## config.mk

```make
export PLATFORM = ihp-sg13g2
export DESIGN_NAME = cpu
export DESIGN_NICKNAME = d
export VERILOG_FILES = /design/src/rtl/cpu_pkg.sv /design/src/rtl/cpu_data_mem.sv /design/src/rtl/cpu.sv
export SDC_FILE = /design/constraint.sdc
export NUM_CORES = 1
export LEC_CHECK = 0
export BUFFER_PORTS_ARGS = -buffer_cell sg13g2_buf_1
export CAP_MARGIN = 20
export CORE_AREA = 22 22 85 88
export CTS_BUF_LIST = sg13g2_buf_4 sg13g2_buf_8 sg13g2_buf_16
export CTS_CLUSTER_DIAMETER = 100
export DETAILED_ROUTE_END_ITERATION = 16
export DIE_AREA = 0 0 107 110
export PLACE_DENSITY_LB_ADDON = 0.05
export SETUP_SLACK_MARGIN = 0.05
export SYNTH_ARGS = -nofsm -noshare
export SYNTH_HDL_FRONTEND = slang
export SYNTH_HIERARCHICAL = 1
export SYNTH_SLANG_ARGS = --single-unit
```

## constraint.sdc

```tcl
create_clock -name Clk -period 0.8 [get_ports Clk]
set_input_delay 0.08 -clock Clk [delete_from_list [all_inputs] [get_ports Clk]]
set_output_delay 0.08 -clock Clk [all_outputs]
set_load 0.01 [all_outputs]
```

## src/rtl/cpu_pkg.sv

```systemverilog
// Shared types and constants for the cpu divider block.
// Optional macro ROUND_EN selects half-LSB rounding of the quotient instead of truncation.
package cpu_pkg;

    typedef enum logic [2:0] {IDLE, LOAD, DIV, STORE, DONE} state_t;

    localparam int ADDR_N_HI  = 0;
    localparam int ADDR_N_LO  = 1;
    localparam int ADDR_D     = 2;
    localparam int ADDR_Q_HI  = 4;
    localparam int ADDR_Q_MID = 5;
    localparam int ADDR_Q_LO  = 6;
    localparam int DIV_ITERS  = 25;
    localparam int RESULT_W   = 24;

    // q carries one guard bit below the stored result; div_zero forces all-ones.
    function automatic logic [RESULT_W-1:0] finish_q(input logic [DIV_ITERS-1:0] q,
                                                     input logic div_zero);
        logic [RESULT_W:0] sum;
        if (div_zero)
            return {RESULT_W{1'b1}};
`ifdef ROUND_EN
        sum = {1'b0, q[DIV_ITERS-1:1]} + {{RESULT_W{1'b0}}, q[0]};
        return sum[RESULT_W] ? {RESULT_W{1'b1}} : sum[RESULT_W-1:0];
`else
        sum = {1'b0, q[DIV_ITERS-1:1]};
        return sum[RESULT_W-1:0];
`endif
    endfunction

endpackage

```

## src/rtl/cpu_data_mem.sv

```systemverilog
// Byte-wide data memory: combinational read, synchronous write, no reset so contents survive.
module data_mem #(
    parameter int DM_DEPTH = 256,
    parameter int DATA_W   = 8,
    parameter int AW       = $clog2(DM_DEPTH)
) (
    input  logic              clk,
    input  logic              we,
    input  logic [AW-1:0]     addr,
    input  logic [DATA_W-1:0] wdata,
    output logic [DATA_W-1:0] rdata
);

    logic [DATA_W-1:0] Core [0:DM_DEPTH-1];

    assign rdata = Core[addr];

    always_ff @(posedge clk)
        if (we) Core[addr] <= wdata;

endmodule

```

## src/rtl/cpu.sv

```systemverilog
// Memory-mapped divider: Q = floor({Core[0],Core[1]}*256/Core[2]) written to Core[4..6].
// Build option ROUND_EN rounds the quotient (see cpu_pkg); latency is unchanged.
module cpu
    import cpu_pkg::*;
#(
    parameter int DM_DEPTH = 256,
    parameter int DATA_W   = 8
) (
    input  logic Clk,
    input  logic Reset,
    input  logic Start,
    output logic Ack
);

    localparam int AW = $clog2(DM_DEPTH);

    state_t                 state, state_nx;
    logic                   start_q;
    logic [4:0]             cnt;
    logic [15:0]            n;
    logic [7:0]             d, rem, rem_nx;
    logic [DIV_ITERS-1:0]   dvd;
    logic [8:0]             trial;
    logic                   ge;
    logic [RESULT_W-1:0]    q_res;
    logic [AW-1:0]          addr;
    logic                   we;
    logic [DATA_W-1:0]      wdata, rdata;

    data_mem #(.DM_DEPTH(DM_DEPTH), .DATA_W(DATA_W), .AW(AW)) DM1 (
        .clk   (Clk),
        .we    (we),
        .addr  (addr),
        .wdata (wdata),
        .rdata (rdata)
    );

    always_ff @(posedge Clk or negedge Reset)
        if (!Reset) state <= IDLE;
        else        state <= state_nx;

    always_comb begin
        state_nx = state;
        case (state)
            IDLE:    if (start_q && !Start)                 state_nx = LOAD;
            LOAD:    if (cnt == 5'd2)                       state_nx = DIV;
            DIV:     if (cnt == 5'(DIV_ITERS - 1))          state_nx = STORE;
            STORE:   if (cnt == 5'd2)                       state_nx = DONE;
            DONE:    if (Start)                             state_nx = IDLE;
            default:                                        state_nx = IDLE;
        endcase
    end

    // One restoring step: shift the next dividend bit into the partial remainder.
    assign trial  = {rem, dvd[DIV_ITERS-1]};
    assign ge     = trial >= {1'b0, d};
    assign rem_nx = ge ? 8'(trial - {1'b0, d}) : trial[7:0];
    assign q_res  = finish_q(dvd, d == 8'd0);

    always_comb begin
        addr  = '0;
        we    = 1'b0;
        wdata = '0;
        if (state == LOAD)
            addr = AW'(ADDR_N_HI + int'(cnt));
        else if (state == STORE) begin
            addr = AW'(ADDR_Q_HI + int'(cnt));
            we   = 1'b1;
            case (cnt)
                5'd0:    wdata = DATA_W'(q_res[23:16]);
                5'd1:    wdata = DATA_W'(q_res[15:8]);
                default: wdata = DATA_W'(q_res[7:0]);
            endcase
        end
    end

    always_ff @(posedge Clk or negedge Reset) begin
        if (!Reset) begin
            start_q <= 1'b0;
            cnt     <= '0;
            n       <= '0;
            d       <= '0;
            rem     <= '0;
            dvd     <= '0;
            Ack     <= 1'b0;
        end else begin
            start_q <= Start;
            Ack     <= (state == DONE) && (state_nx == DONE);
            if (state_nx != state)
                cnt <= '0;
            else if (state == LOAD || state == DIV || state == STORE)
                cnt <= cnt + 5'd1;
            case (state)
                LOAD: case (cnt)
                    5'd0:    n[15:8] <= rdata[7:0];
                    5'd1:    n[7:0]  <= rdata[7:0];
                    default: begin
                        d   <= rdata[7:0];
                        dvd <= {n, 9'b0};
                        rem <= '0;
                    end
                endcase
                // A zero divisor just idles through the iterations to keep latency fixed.
                DIV: if (d != 8'd0) begin
                    rem <= rem_nx;
                    dvd <= {dvd[DIV_ITERS-2:0], ge};
                end
                default: ;
            endcase
        end
    end

endmodule

```

* Yosys cells after proc, flatten, opt, wreduce, memory -nomap -nowiden
Cells that the tools add are included.
** Storage, ports and cells
- Input bits :: 3
- Output and inout bits :: 1
- Register bits :: 10
- Logic and storage cells :: 28
** Cells by class
- Add/sub/neg operators :: 1
- Reduce and logical (&&, ||, !) cells :: 7
- Equal/unequal tests :: 8
- Mux-type cells :: 8
** Operators by type and width (number)
- 3-bit two-way mux :: 5
- 3-bit one-hot mux with 5 select lines :: 1
- 5-bit two-way mux :: 2
- 3-bit by 2-bit == test with 1-bit output (second input constant) :: 2
- 3-bit == test (second input constant) :: 2
- 5-bit by 1-bit adder with 5-bit output (second input constant) :: 1
- 5-bit by 2-bit == test with 1-bit output (second input constant) :: 1
- 5-bit == test (second input constant) :: 1
- 3-bit by 1-bit == test with 1-bit output (second input constant) :: 1
- 3-bit zero test :: 1
- 3-bit inequality test :: 1
- 1-bit logical AND :: 2
- 1-bit logical OR :: 2
- 2-bit nonzero test :: 1
- 1-bit zero test :: 1

* Longest topological paths before layout
Gate-level depths: netlist of the first run.
- Depth in word-level cells :: 6
- Gate-level depth with buffers :: 5
- Mapped depth without buffers :: 4

* Worst setup path before layout of the first run
Ideal clock, no wire load.
- Path type :: reg2reg
- Start point :: register state[0]
- End point :: register cnt[0]
- Setup slack :: -0.007 ns
- Cell stages (with the launch flop) :: 5
- Setup time :: 0.131 ns
- Required time :: 0.669 ns
- Path buffers :: 0
- Period minus slack after synthesis :: 0.807 ns
- Arrival :: 0.676 ns
- Cell sequence :: dfrbpq_1 -> nor3_2 -> nand2b_1 -> nand3_1 -> nor3_1
** Between the ends
- Cells in the longest elaborated chain, start to end :: 4
- Elaborated cells between the ends (all ways) :: 16
- Those cells by class :: eq/ne (5); mux (7); reduce/logical (4)
** RTL lines
- start, declared :: RTL line cpu.sv:17 : state_t state, state_nx;
- start signal, assigned :: RTL line cpu.sv:40 : else state <= state_nx;
- 3-bit == test, or another cell as far along :: RTL line cpu.sv:44 : case (state)
- 3-bit one-hot mux with 5 select lines or 1-bit logical OR (tied branches) :: RTL line cpu.sv:44, cpu.sv:91
- 3-bit inequality test or 1-bit logical OR (tied branches) :: RTL line cpu.sv:89, cpu.sv:91
- 5-bit two-way mux or 2-bit nonzero test (tied branches)
- end signal, assigned :: RTL line cpu.sv:92 : cnt <= cnt + 5'd1;
- end, declared :: RTL line cpu.sv:19 : logic [4:0] cnt;
Several ways; a longest one is shown, not always the timed one.
A chain may end at the register's enable or synchronous reset.

* Worst setup path in the final report of the first run
- Start point :: register state[1]
- End point :: register cnt[2]
Same word-level chain as after synthesis.

==> flow_metrics.py, run 1 <==
metrics = {
    "setup_path": {
        "end_kind": "register",
        "critPathSlowestCell": "dfrbpq_2",
        "cpMostUsedCell": "nand3_1",
        "path_buf_inv": 2,
        "crit_family": "simple AND/OR/NAND/NOR gates",
        "critPathMaxStageDelay_ns": 0.22,
        "crit_chain": "nor3_2 -> buf_1 -> nand3_1 -> nand3_1 -> buf_4 -> nor3_1",
        "crit_fanout": 5,
        "cp-start-kind": "register",
        "path_class": "reg2reg",
        "arrival_ns": 0.92,
        "crit_required_ns": 0.85,
    },
    "floorplan": {
        "die_h_um": 110,
        "fp.dieW_um": 107,
        "start_util_pct": 23.4,
        "design.core.area_sq_mm": 0.00404,
        "dieArea_sq_mm": 0.0118,
        "placementRows": 17,
        "nWellTaps": 0,
        "pin_count": 4,
    },
    "grt": {
        "overflow": 0,
        "grt_max_degree": 9,
        "grt_pass1_wl_um": 2860,
        "grt_pass1_vias": 463,
        "grt_usage_pct": 2.34,
        "antenna_found_initial": 0,
    },
    "yosys": {
        "yosys.area.top_type": "dfrbpq_1",
        "synth_cell_types": 17,
        "syn_area_sq_um": 947,
        "synth_cells": 54,
        "synth-main-ff-cell": "dfrbpq_1",
        "synth-seq-cells": 10,
        "synth_commonest_cells": "dfrbpq_1, nand3_1, nor2_1, nor3_1",
        "ys_top_cells_by_area": "dfrbpq_1, xnor2_1, nand3_1",
        "yosysMostFrequentCell": "dfrbpq_1",
        "yosysSeqAreaShare_pct": 51.7,
        "syn_nets": 57,
        "synth_top_area_share_pct": 51.7,
        "avgSynthCellArea_sq_um": 17.5,
        "ys.warnings.count": 3,
    },
    "status": {
        "status": "finished with violations",
        "violations": "setup timing",
    },
    "cells_and_area": {
        "stdcell_area_sq_mm": 0.00124,
        "seq_area_sq_um": 503,
        "diodes": 0,
        "syn_to_final_growth_pct": 30.8,
        "fin_nets": 85,
        "layout-drive-gt1-share_pct": 33.3,
        "fill_cells": 283,
        "multi_input_area_sq_um": 439,
    },
    "sta": {
        "tightestPinTransition_ns": 0.157,
        "fmax_mhz": 1150,
        "drv_slew": 0,
        "hold_ws_ns": 0.0146,
        "setup_violations": 5,
        "timing.final.crit_share_pct": 109,
        "rsz0062_at_grt": "true",
        "hold_viol_final": 0,
        "clock_skew_ns": 0.00137,
        "fin_crit_ns": 0.873,
        "relSlewSlack_pct": 93.7,
        "drv_fanout": 0,
        "setup_slack_ns": -0.0729,
    },
    "place": {
        "dpl.hpwl_um": 1250,
        "place_congestion": 0.453,
        "placed_area_sq_mm": 0.00110,
        "io_buffers": 3,
    },
    "detailed_routing": {
        "drt_iter0_markers": 15,
        "wl_um": 1730,
        "drc": 0,
        "viasPerCell": 5.37,
        "drtPass1Iterations": 2,
        "postRouteAntennaNets": 0,
        "route.vias.total": 435,
        "wl_per_cell_um": 21.4,
    },
    "pwr": {
        "seqPwrFrac_pct": 51.1,
        "netSwitchingPower_w": 0.000591,
        "pwr-share-comb_pct": 36.4,
        "switching_share_pct": 28.7,
        "power.internal_w": 0.00147,
        "clkPwrFrac_pct": 12.6,
        "total_leakage_power_nw": 178,
        "p_per_area_mw_per_mm2": 1660,
        "peakVddDrop_mv": 11.4,
    },
    "clocking": {
        "worstSkewPairLatency_ns": 0.17,
        "cts_tree": "built",
        "root_buffer": "buf_4",
        "holdBufCountCts": 0,
        "cts_made_buffers": 3,
        "cts.reportedPaths.clkPinSlew_ns": 0.04,
        "clk_path_buf_depth": 2,
        "htree_levels": 1,
        "numClockSinks": 10,
    },
    "job": {
        "cap_violations": 0,
    },
    "worst_hold_path": {
        "hold_class": "in2reg",
    },
}
-- worst reg2reg max path, stage delays in order (launching register included) --
cell and delay, ns:
dfrbpq_2 0.22, nor3_2 0.13, buf_1 0.10, nand3_1 0.08
nand3_1 0.07, buf_4 0.12, nor3_1 0.04
-- state kept, by name, summed over array words and instances (netlist names) --
| signal | count |
|---|---|
| start_q | 1 |
| state | 3 |
| cnt | 5 |
| Ack | 1 |
-- per-stage QoR --
step	TNS [ns]	power, W	util [%]	setup slack [ns]	cells
global placement	-0.500	0.00168	27.1	-0.103	71
floorplan	0	0.00144	-	0.0599	54
CTS	-0.126	0.00204	30.5	-0.0303	82
global route	-0.550	0.00218	30.7	-0.112	81
detailed placement	-0.357	0.00165	27.1	-0.0805	71
finish	-0.342	0.00206	30.7	-0.0729	81
-- cell families (layout without fill, tap and decap cells) --
logic type,after synthesis,count (layout),synth area share [%]
xor gates and xnor gates,6,6,9.20
and+or+nand+nor,30,30,28.9
DFF,10,10,51.7
buffers and inverters,6,33,7.66
AOI/OAI and AO/OA,2,2,2.49
-- per-layer routing --
layer	vias up	global-route usage [%]	routed length, um
Metal1	246	-	-
Metal2	181	6.33	1050
Metal3	8	3.34	657
Metal4	0	0	22
Metal5	-	0	0
-- layout by cell type (no fill, tap or decap), drive strengths merged, types with 2 or more instances in the layout --
cell / n
nor3: 7
nand3: 7
buf: 27
nand4: 2
nor2: 6
nor4: 3
nand2: 2
xnor2: 5
inv: 6
dfrbpq: 10
-- what timing repair did --
action | 4_1_cts | 5_1_grt
pin swaps | 7 | 7
setup buffers | 8 | 1
gates resized for setup | 7 | 4
endpoints found under the setup margin | 8 | 9
-- power groups by stage --
stage                     combinational, W  clock (W)  sequential [W]
after floorplan                   0.000417          0         0.00103
after global placement            0.000641          0         0.00104
after detailed placement          0.000615          0         0.00104
after CTS                         0.000728   0.000263         0.00105
after global routing              0.000827   0.000286         0.00107
final                             0.000748   0.000259         0.00105
-- final timing paths --
check                              start       to  slack, ns  cells past startpoint
worst min register to register  state[2]      Ack       0.31                      2
max in group asynchronous          Reset      Ack       0.47                      2
worst max-delay path            state[1]   cnt[2]      -0.07                      6
min in group asynchronous          Reset   cnt[0]       0.12                      1
worst max register to register  state[1]   cnt[2]      -0.07                      6
worst min-delay path               Start  start_q       0.01                      1
-- cell type report --
type | count | area share (%)
flip-flops and latches | 10 | 40.6
multi-input cells | 38 | 35.4
repair buffers | 24 | 17.9
clock buffers | 3 | 3.51
inverters | 5 | 2.20
clock inverters | 1 | 0.439
Note: power is estimated with default switching activity, not from simulation.
==> run 2: changes to the inputs <==
--- a/config.mk
+++ b/config.mk
@@ -7,6 +7,8 @@
 export LEC_CHECK = 0
 export BUFFER_PORTS_ARGS = -buffer_cell sg13g2_buf_1
 export CAP_MARGIN = 20
+export CELL_PAD_IN_SITES_DETAIL_PLACEMENT = 1
+export CELL_PAD_IN_SITES_GLOBAL_PLACEMENT = 1
 export CORE_AREA = 22 22 85 88
 export CTS_BUF_LIST = sg13g2_buf_4 sg13g2_buf_8 sg13g2_buf_16
 export CTS_CLUSTER_DIAMETER = 100
==> run 2 against run 1 <==
  * Sequential cell count stayed put
  * The flow still finishes with violations (setup timing)
  * Power rose by 0.24%
  * Sequential share of layout area shrank 0.38 points
  * Sequential power about the same
  * Utilization up 0.18 points
  * Cell area increased by 0.59%
  * First-iteration DRC count decreased by 27%
  * Global-route usage rose by 0.14 points
  * Clock power grew 2%
  * Hold slack barely moved
  * Highest routed layer is now Metal3
==> flow_metrics.py, run 2 (synthesis results as in run 1) <==
metrics = {
    "status": {
        "status": "finished with violations",
        "violations": "setup timing",
    },
    "cells_and_area": {
        "diodes": 0,
        "stdcell_area_sq_mm": 0.00125,
        "largest_reg_flops": 5,
        "layout-drive-gt1-share_pct": 37.0,
        "final_cell_mix": "buf_1, nand3_1, dfrbpq_2",
        "mostFrequentLayoutCell": "buf_1",
        "fill_cells": 294,
        "top_register": "cnt",
        "fin_nets": 85,
        "syn_to_final_growth_pct": 31.6,
        "multi_input_area_sq_um": 454,
        "seq_area_sq_um": 501,
        "top_regs": "cnt (5), state (3)",
    },
    "setup_path": {
        "end_kind": "register",
        "reg2reg_slack_ns": -0.04,
        "crit_cells": 5,
        "crit_family": "simple AND/OR/NAND/NOR gates",
        "crit_path_end": "cnt[2]",
        "critPathMaxStageDelay_ns": 0.20,
        "crit_chain": "nor3_2 -> nand2b_1 -> nand3_1 -> buf_4 -> nor3_1",
        "r2r_end": "cnt[2]",
        "cp-startpoint": "state[1]",
        "r2r_cells": 5,
        "critPathSlowestCell": "dfrbpq_2",
        "cp-start-kind": "register",
        "arrival_ns": 0.88,
        "crit_fanout": 5,
        "reg2reg_from": "state[1]",
        "path_class": "reg2reg",
        "crit_required_ns": 0.84,
        "path_buf_inv": 1,
    },
    "pwr": {
        "switching_share_pct": 29.7,
        "netSwitchingPower_w": 0.000612,
        "seqPwrFrac_pct": 49.7,
        "pwr-share-comb_pct": 37.4,
        "power.internal_w": 0.00145,
        "peakVddDrop_mv": 5.76,
        "total_leakage_power_nw": 174,
        "clkPwrFrac_pct": 12.9,
        "p_per_area_mw_per_mm2": 1650,
        "fin_total_pwr_w": 0.00206,
    },
    "clocking": {
        "root_buffer": "buf_4",
        "cts.reportedPaths.clkPinSlew_ns": 0.05,
        "holdBufCountCts": 0,
        "htree_levels": 1,
        "clk_path_buf_depth": 2,
        "numClockSinks": 10,
        "cts_made_buffers": 3,
        "cts_tree": "built",
        "worstSkewPairLatency_ns": 0.17,
    },
    "place": {
        "io_buffers": 3,
        "place_congestion": 0.453,
        "placed_area_sq_mm": 0.00111,
        "dpl.hpwl_um": 1430,
    },
    "grt": {
        "antenna_found_initial": 0,
        "grt_usage_pct": 2.48,
        "grt_max_degree": 8,
        "overflow": 0,
        "grt_pass1_vias": 475,
        "grt_pass1_wl_um": 3050,
    },
    "sta": {
        "fin_crit_ns": 0.841,
        "setup_violations": 5,
        "rsz0062_at_grt": "true",
        "setup_slack_ns": -0.0406,
        "fmax_mhz": 1190,
        "hold_viol_final": 0,
        "clock_skew_ns": 0.00686,
        "relSlewSlack_pct": 93.1,
        "drv_fanout": 0,
        "tightestPinTransition_ns": 0.174,
        "drv_slew": 0,
        "timing.final.crit_share_pct": 105,
    },
    "floorplan": {
        "placementRows": 17,
        "start_util_pct": 23.4,
        "fp.dieW_um": 107,
        "design.core.area_sq_mm": 0.00404,
        "die_h_um": 110,
        "dieArea_sq_mm": 0.0118,
        "nWellTaps": 0,
        "pin_count": 4,
    },
    "detailed_routing": {
        "postRouteAntennaNets": 0,
        "route.vias.total": 431,
        "drt_iter0_markers": 11,
        "drtPass1Iterations": 4,
        "wl_per_cell_um": 23.1,
        "wl_um": 1870,
        "viasPerCell": 5.32,
        "drc": 0,
    },
    "worst_hold_path": {
        "hold_path.startpoint": "Start",
        "hold_class": "in2reg",
    },
    "job": {
        "cap_violations": 0,
    },
}
run 2: worst min-delay path by stage:
stage	slack [ns]	depth (start not counted)	end
6_report	0.01	1	start_q
5_1_grt	0.009	1	start_q
4_1_cts	0.01	1	start_q
3_5_place_dp	0.19	1	start_q
3_3_place_gp	0.19	1	start_q
2_1_floorplan	0.11	0	start_q
run 2: power by group through the flow:
stage | Sequential [W] | Combinational [W] | Clock, W
4_1_cts | 0.00102 | 0.000739 | 0.000277
6_report | 0.00103 | 0.000771 | 0.000265
2_1_floorplan | 0.00103 | 0.000417 | 0
5_1_grt | 0.00105 | 0.000868 | 0.000297
3_5_place_dp | 0.00102 | 0.000650 | 0
3_3_place_gp | 0.00102 | 0.000660 | 0
run 2: what timing repair did:
| action | 4_1_cts | 5_1_grt |
|---|---|---|
| pin swaps | 12 | 6 |
| gates resized for setup | 9 | 5 |
| setup buffers | 3 | 2 |
| setup endpoints to repair | 8 | 8 |
run 2: layer usage:
metal / routed length (um) / share of wire [%] / GRT usage [%]
Metal2: 1060 / 57 / 6.29
Metal3: 810 / 43 / 3.89
Metal5: 0 / 0 / 0
Metal4: 0 / 0 / 0
run 2: worst register-to-register path, stage by stage (launching register included):
cell      delay (ns)
dfrbpq_2        0.20
nor3_2          0.12
nand2b_1        0.10
nand3_1         0.08
buf_4           0.10
nor3_1          0.11
run 2: per-stage QoR:
stage	std cells	util (%)	setup slack [ns]	hold slack [ns]	setup TNS, ns
final	81	30.8	-0.0406	0.0144	-0.152
after global routing	81	30.8	-0.106	0.00927	-0.545
after CTS	79	30.0	-0.0479	0.0109	-0.215
after detailed placement	72	27.4	-0.0907	0.192	-0.352
after global placement	72	27.4	-0.0816	0.193	-0.344
after floorplan	54	-	0.0599	0.112	0
run 2: final cells by class:
cell class / instances / area share (%)
sequential: 10 / 40.2
timing repair buffer: 24 / 17.2
inverter: 5 / 2.33
multi-input combinational: 38 / 36.4
clock buffer: 3 / 3.49
clock inverter: 1 / 0.437
==> run 3: changes to the inputs <==
--- a/config.mk
+++ b/config.mk
@@ -20,3 +20,4 @@
 export SYNTH_HDL_FRONTEND = slang
 export SYNTH_HIERARCHICAL = 1
 export SYNTH_SLANG_ARGS = --single-unit
+export TNS_END_PERCENT = 20
==> run 3 against run 2 <==
  * Count of clock-buffer cells in the layout did not move
  * Worst setup slack worse by 0.013 ns
  * Sequential share of layout area down 0.23 points
  * Clock power is essentially flat
  * Fmax fell by 1.5%
  * Via count is 2.8% lower
  * Global-route usage hardly changed
  * The run still ends with setup timing unresolved
  * Non-clock buffer count is 2 lower
  * Wire length fell by 0.53%
==> flow_metrics.py, run 3 (synthesis results as in run 1) <==
metrics = {
    "cells_and_area": {
        "top_register": "cnt",
        "layout-drive-gt1-share_pct": 41.8,
        "layoutNonFillerInstCount": 79,
        "fill_cells": 292,
        "mostFrequentLayoutCell": "buf_1",
        "fin_nets": 83,
        "final_util_pct": 31.0,
        "diodes": 0,
        "top_regs": "cnt (5), state (3)",
        "stdcell_area_sq_mm": 0.00125,
        "syn_to_final_growth_pct": 32.4,
        "largest_reg_flops": 5,
        "final_cell_mix": "buf_1, nor3_2, nand3_1, dfrbpq_2",
    },
    "setup_path": {
        "reg2reg_slack_ns": -0.05,
        "cp-start-kind": "register",
        "crit_required_ns": 0.85,
        "r2r_cells": 5,
        "crit_fanout": 3,
        "path_class": "reg2reg",
        "r2r_end": "cnt[4]",
        "cp-startpoint": "cnt[3]",
        "arrival_ns": 0.90,
        "end_kind": "register",
        "reg2reg_from": "cnt[3]",
    },
    "detailed_routing": {
        "route.vias.total": 419,
        "wl_um": 1860,
        "drc": 0,
        "viasPerCell": 5.30,
        "postRouteAntennaNets": 0,
        "drt_iter0_markers": 15,
        "wl_per_cell_um": 23.6,
        "drtPass1Iterations": 4,
    },
    "clocking": {
        "worstSkewPairLatency_ns": 0.17,
        "root_buffer": "buf_4",
        "cts_tree": "built",
        "holdBufCountCts": 0,
        "cts.reportedPaths.clkPinSlew_ns": 0.05,
        "numClockSinks": 10,
        "htree_levels": 1,
        "clk_path_buf_depth": 2,
        "cts_made_buffers": 3,
    },
    "pwr": {
        "p_per_area_mw_per_mm2": 1670,
        "peakVddDrop_mv": 5.37,
        "total_leakage_power_nw": 174,
    },
    "status": {
        "violations": "setup timing",
        "status": "finished with violations",
    },
    "sta": {
        "hold_viol_final": 0,
        "setup_violations": 5,
        "drv_slew": 0,
        "relSlewSlack_pct": 93.0,
        "drv_fanout": 0,
        "rsz0062_at_grt": "true",
        "tightestPinTransition_ns": 0.174,
        "setup_slack_ns": -0.0532,
        "fin_crit_ns": 0.853,
        "clock_skew_ns": 0.00642,
        "fmax_mhz": 1170,
        "timing.final.crit_share_pct": 107,
    },
    "grt": {
        "grt_pass1_vias": 472,
        "grt_pass1_wl_um": 3050,
        "overflow": 0,
        "antenna_found_initial": 0,
        "grt_usage_pct": 2.49,
        "grt_max_degree": 8,
    },
    "worst_hold_path": {
        "hold_path.startpoint": "Start",
        "holdPathEnd": "start_q",
        "hold_depth": 1,
        "hold_class": "in2reg",
    },
    "place": {
        "numPlacedInstances": 72,
        "io_buffers": 3,
        "place_congestion": 0.453,
        "dp_slack_ns": -0.0907,
        "dpl.hpwl_um": 1430,
        "placed_area_sq_mm": 0.00111,
    },
    "floorplan": {
        "placementRows": 17,
        "fp.dieW_um": 107,
        "design.core.area_sq_mm": 0.00404,
        "start_util_pct": 23.4,
        "nWellTaps": 0,
        "die_h_um": 110,
        "pin_count": 4,
        "dieArea_sq_mm": 0.0118,
    },
    "job": {
        "cap_violations": 0,
    },
}
==> run 3: changes by cell type in the layout (fill, tap and decap cells not counted) <==
cell    change
nor3_1      -3
nor3_2      +3
buf_1       -2
==> run 3: critical path, cell delays in order (launching register included) <==
cell	delay (ns)
dfrbpq_2	0.21
buf_2	0.09
nand3_1	0.10
nor4_2	0.14
xnor2_1	0.10
nor3_2	0.09
==> run 3: timing repair <==
action,CTS,global route
gates resized for setup,10,7
setup buffers,2,1
endpoints found under the setup margin,8,8
pin swaps,12,10
==> run 3: area by class of cell <==
cell class	instances	area, sq um	area share, %
Clock buffer	3	43.5	3.47
Multi-Input combinational cell	38	475	37.9
Inverter	5	29.0	2.32
Clock inverter	1	5.44	0.434
Timing Repair Buffer	22	200	15.9
Sequential cell	10	501	39.9
==> run 3: metrics by stage <==
stage / hold slack [ns] / TNS (ns) / total power [W]
final: 0.0148 / -0.231 / 0.00209
after global routing: 0.00927 / -0.587 / 0.00223
after detailed placement: 0.192 / -0.352 / 0.00167
after CTS: 0.0109 / -0.234 / 0.00203
after global placement: 0.193 / -0.344 / 0.00168
after floorplan: 0.112 / 0 / 0.00144
==> run 3: report_power, final <==
part	total, W	switching (W)	internal [W]
clock network	0.000265	0.000123	0.000142
registers	0.00103	0.000102	0.000928
logic	0.000797	0.000406	0.000391
total	0.00209	0.000631	0.00146
==> run 3: worst max-delay path by stage <==
stage	slack, ns	depth (start not counted)	endpoint
after floorplan	0.06	5	cnt[0]
after global placement	-0.08	4	cnt[4]
after detailed placement	-0.09	5	cnt[2]
after CTS	-0.05	5	cnt[0]
after global routing	-0.11	5	cnt[4]
final	-0.05	5	cnt[4]
==> run 3: routing by layer <==
layer / routed length (um) / global-route usage [%] / part of all wire (%)
Metal2: 1040 / 6.29 / 56
Metal3: 823 / 3.92 / 44
Metal4: 0 / 0 / 0
Metal5: 0 / 0 / 0
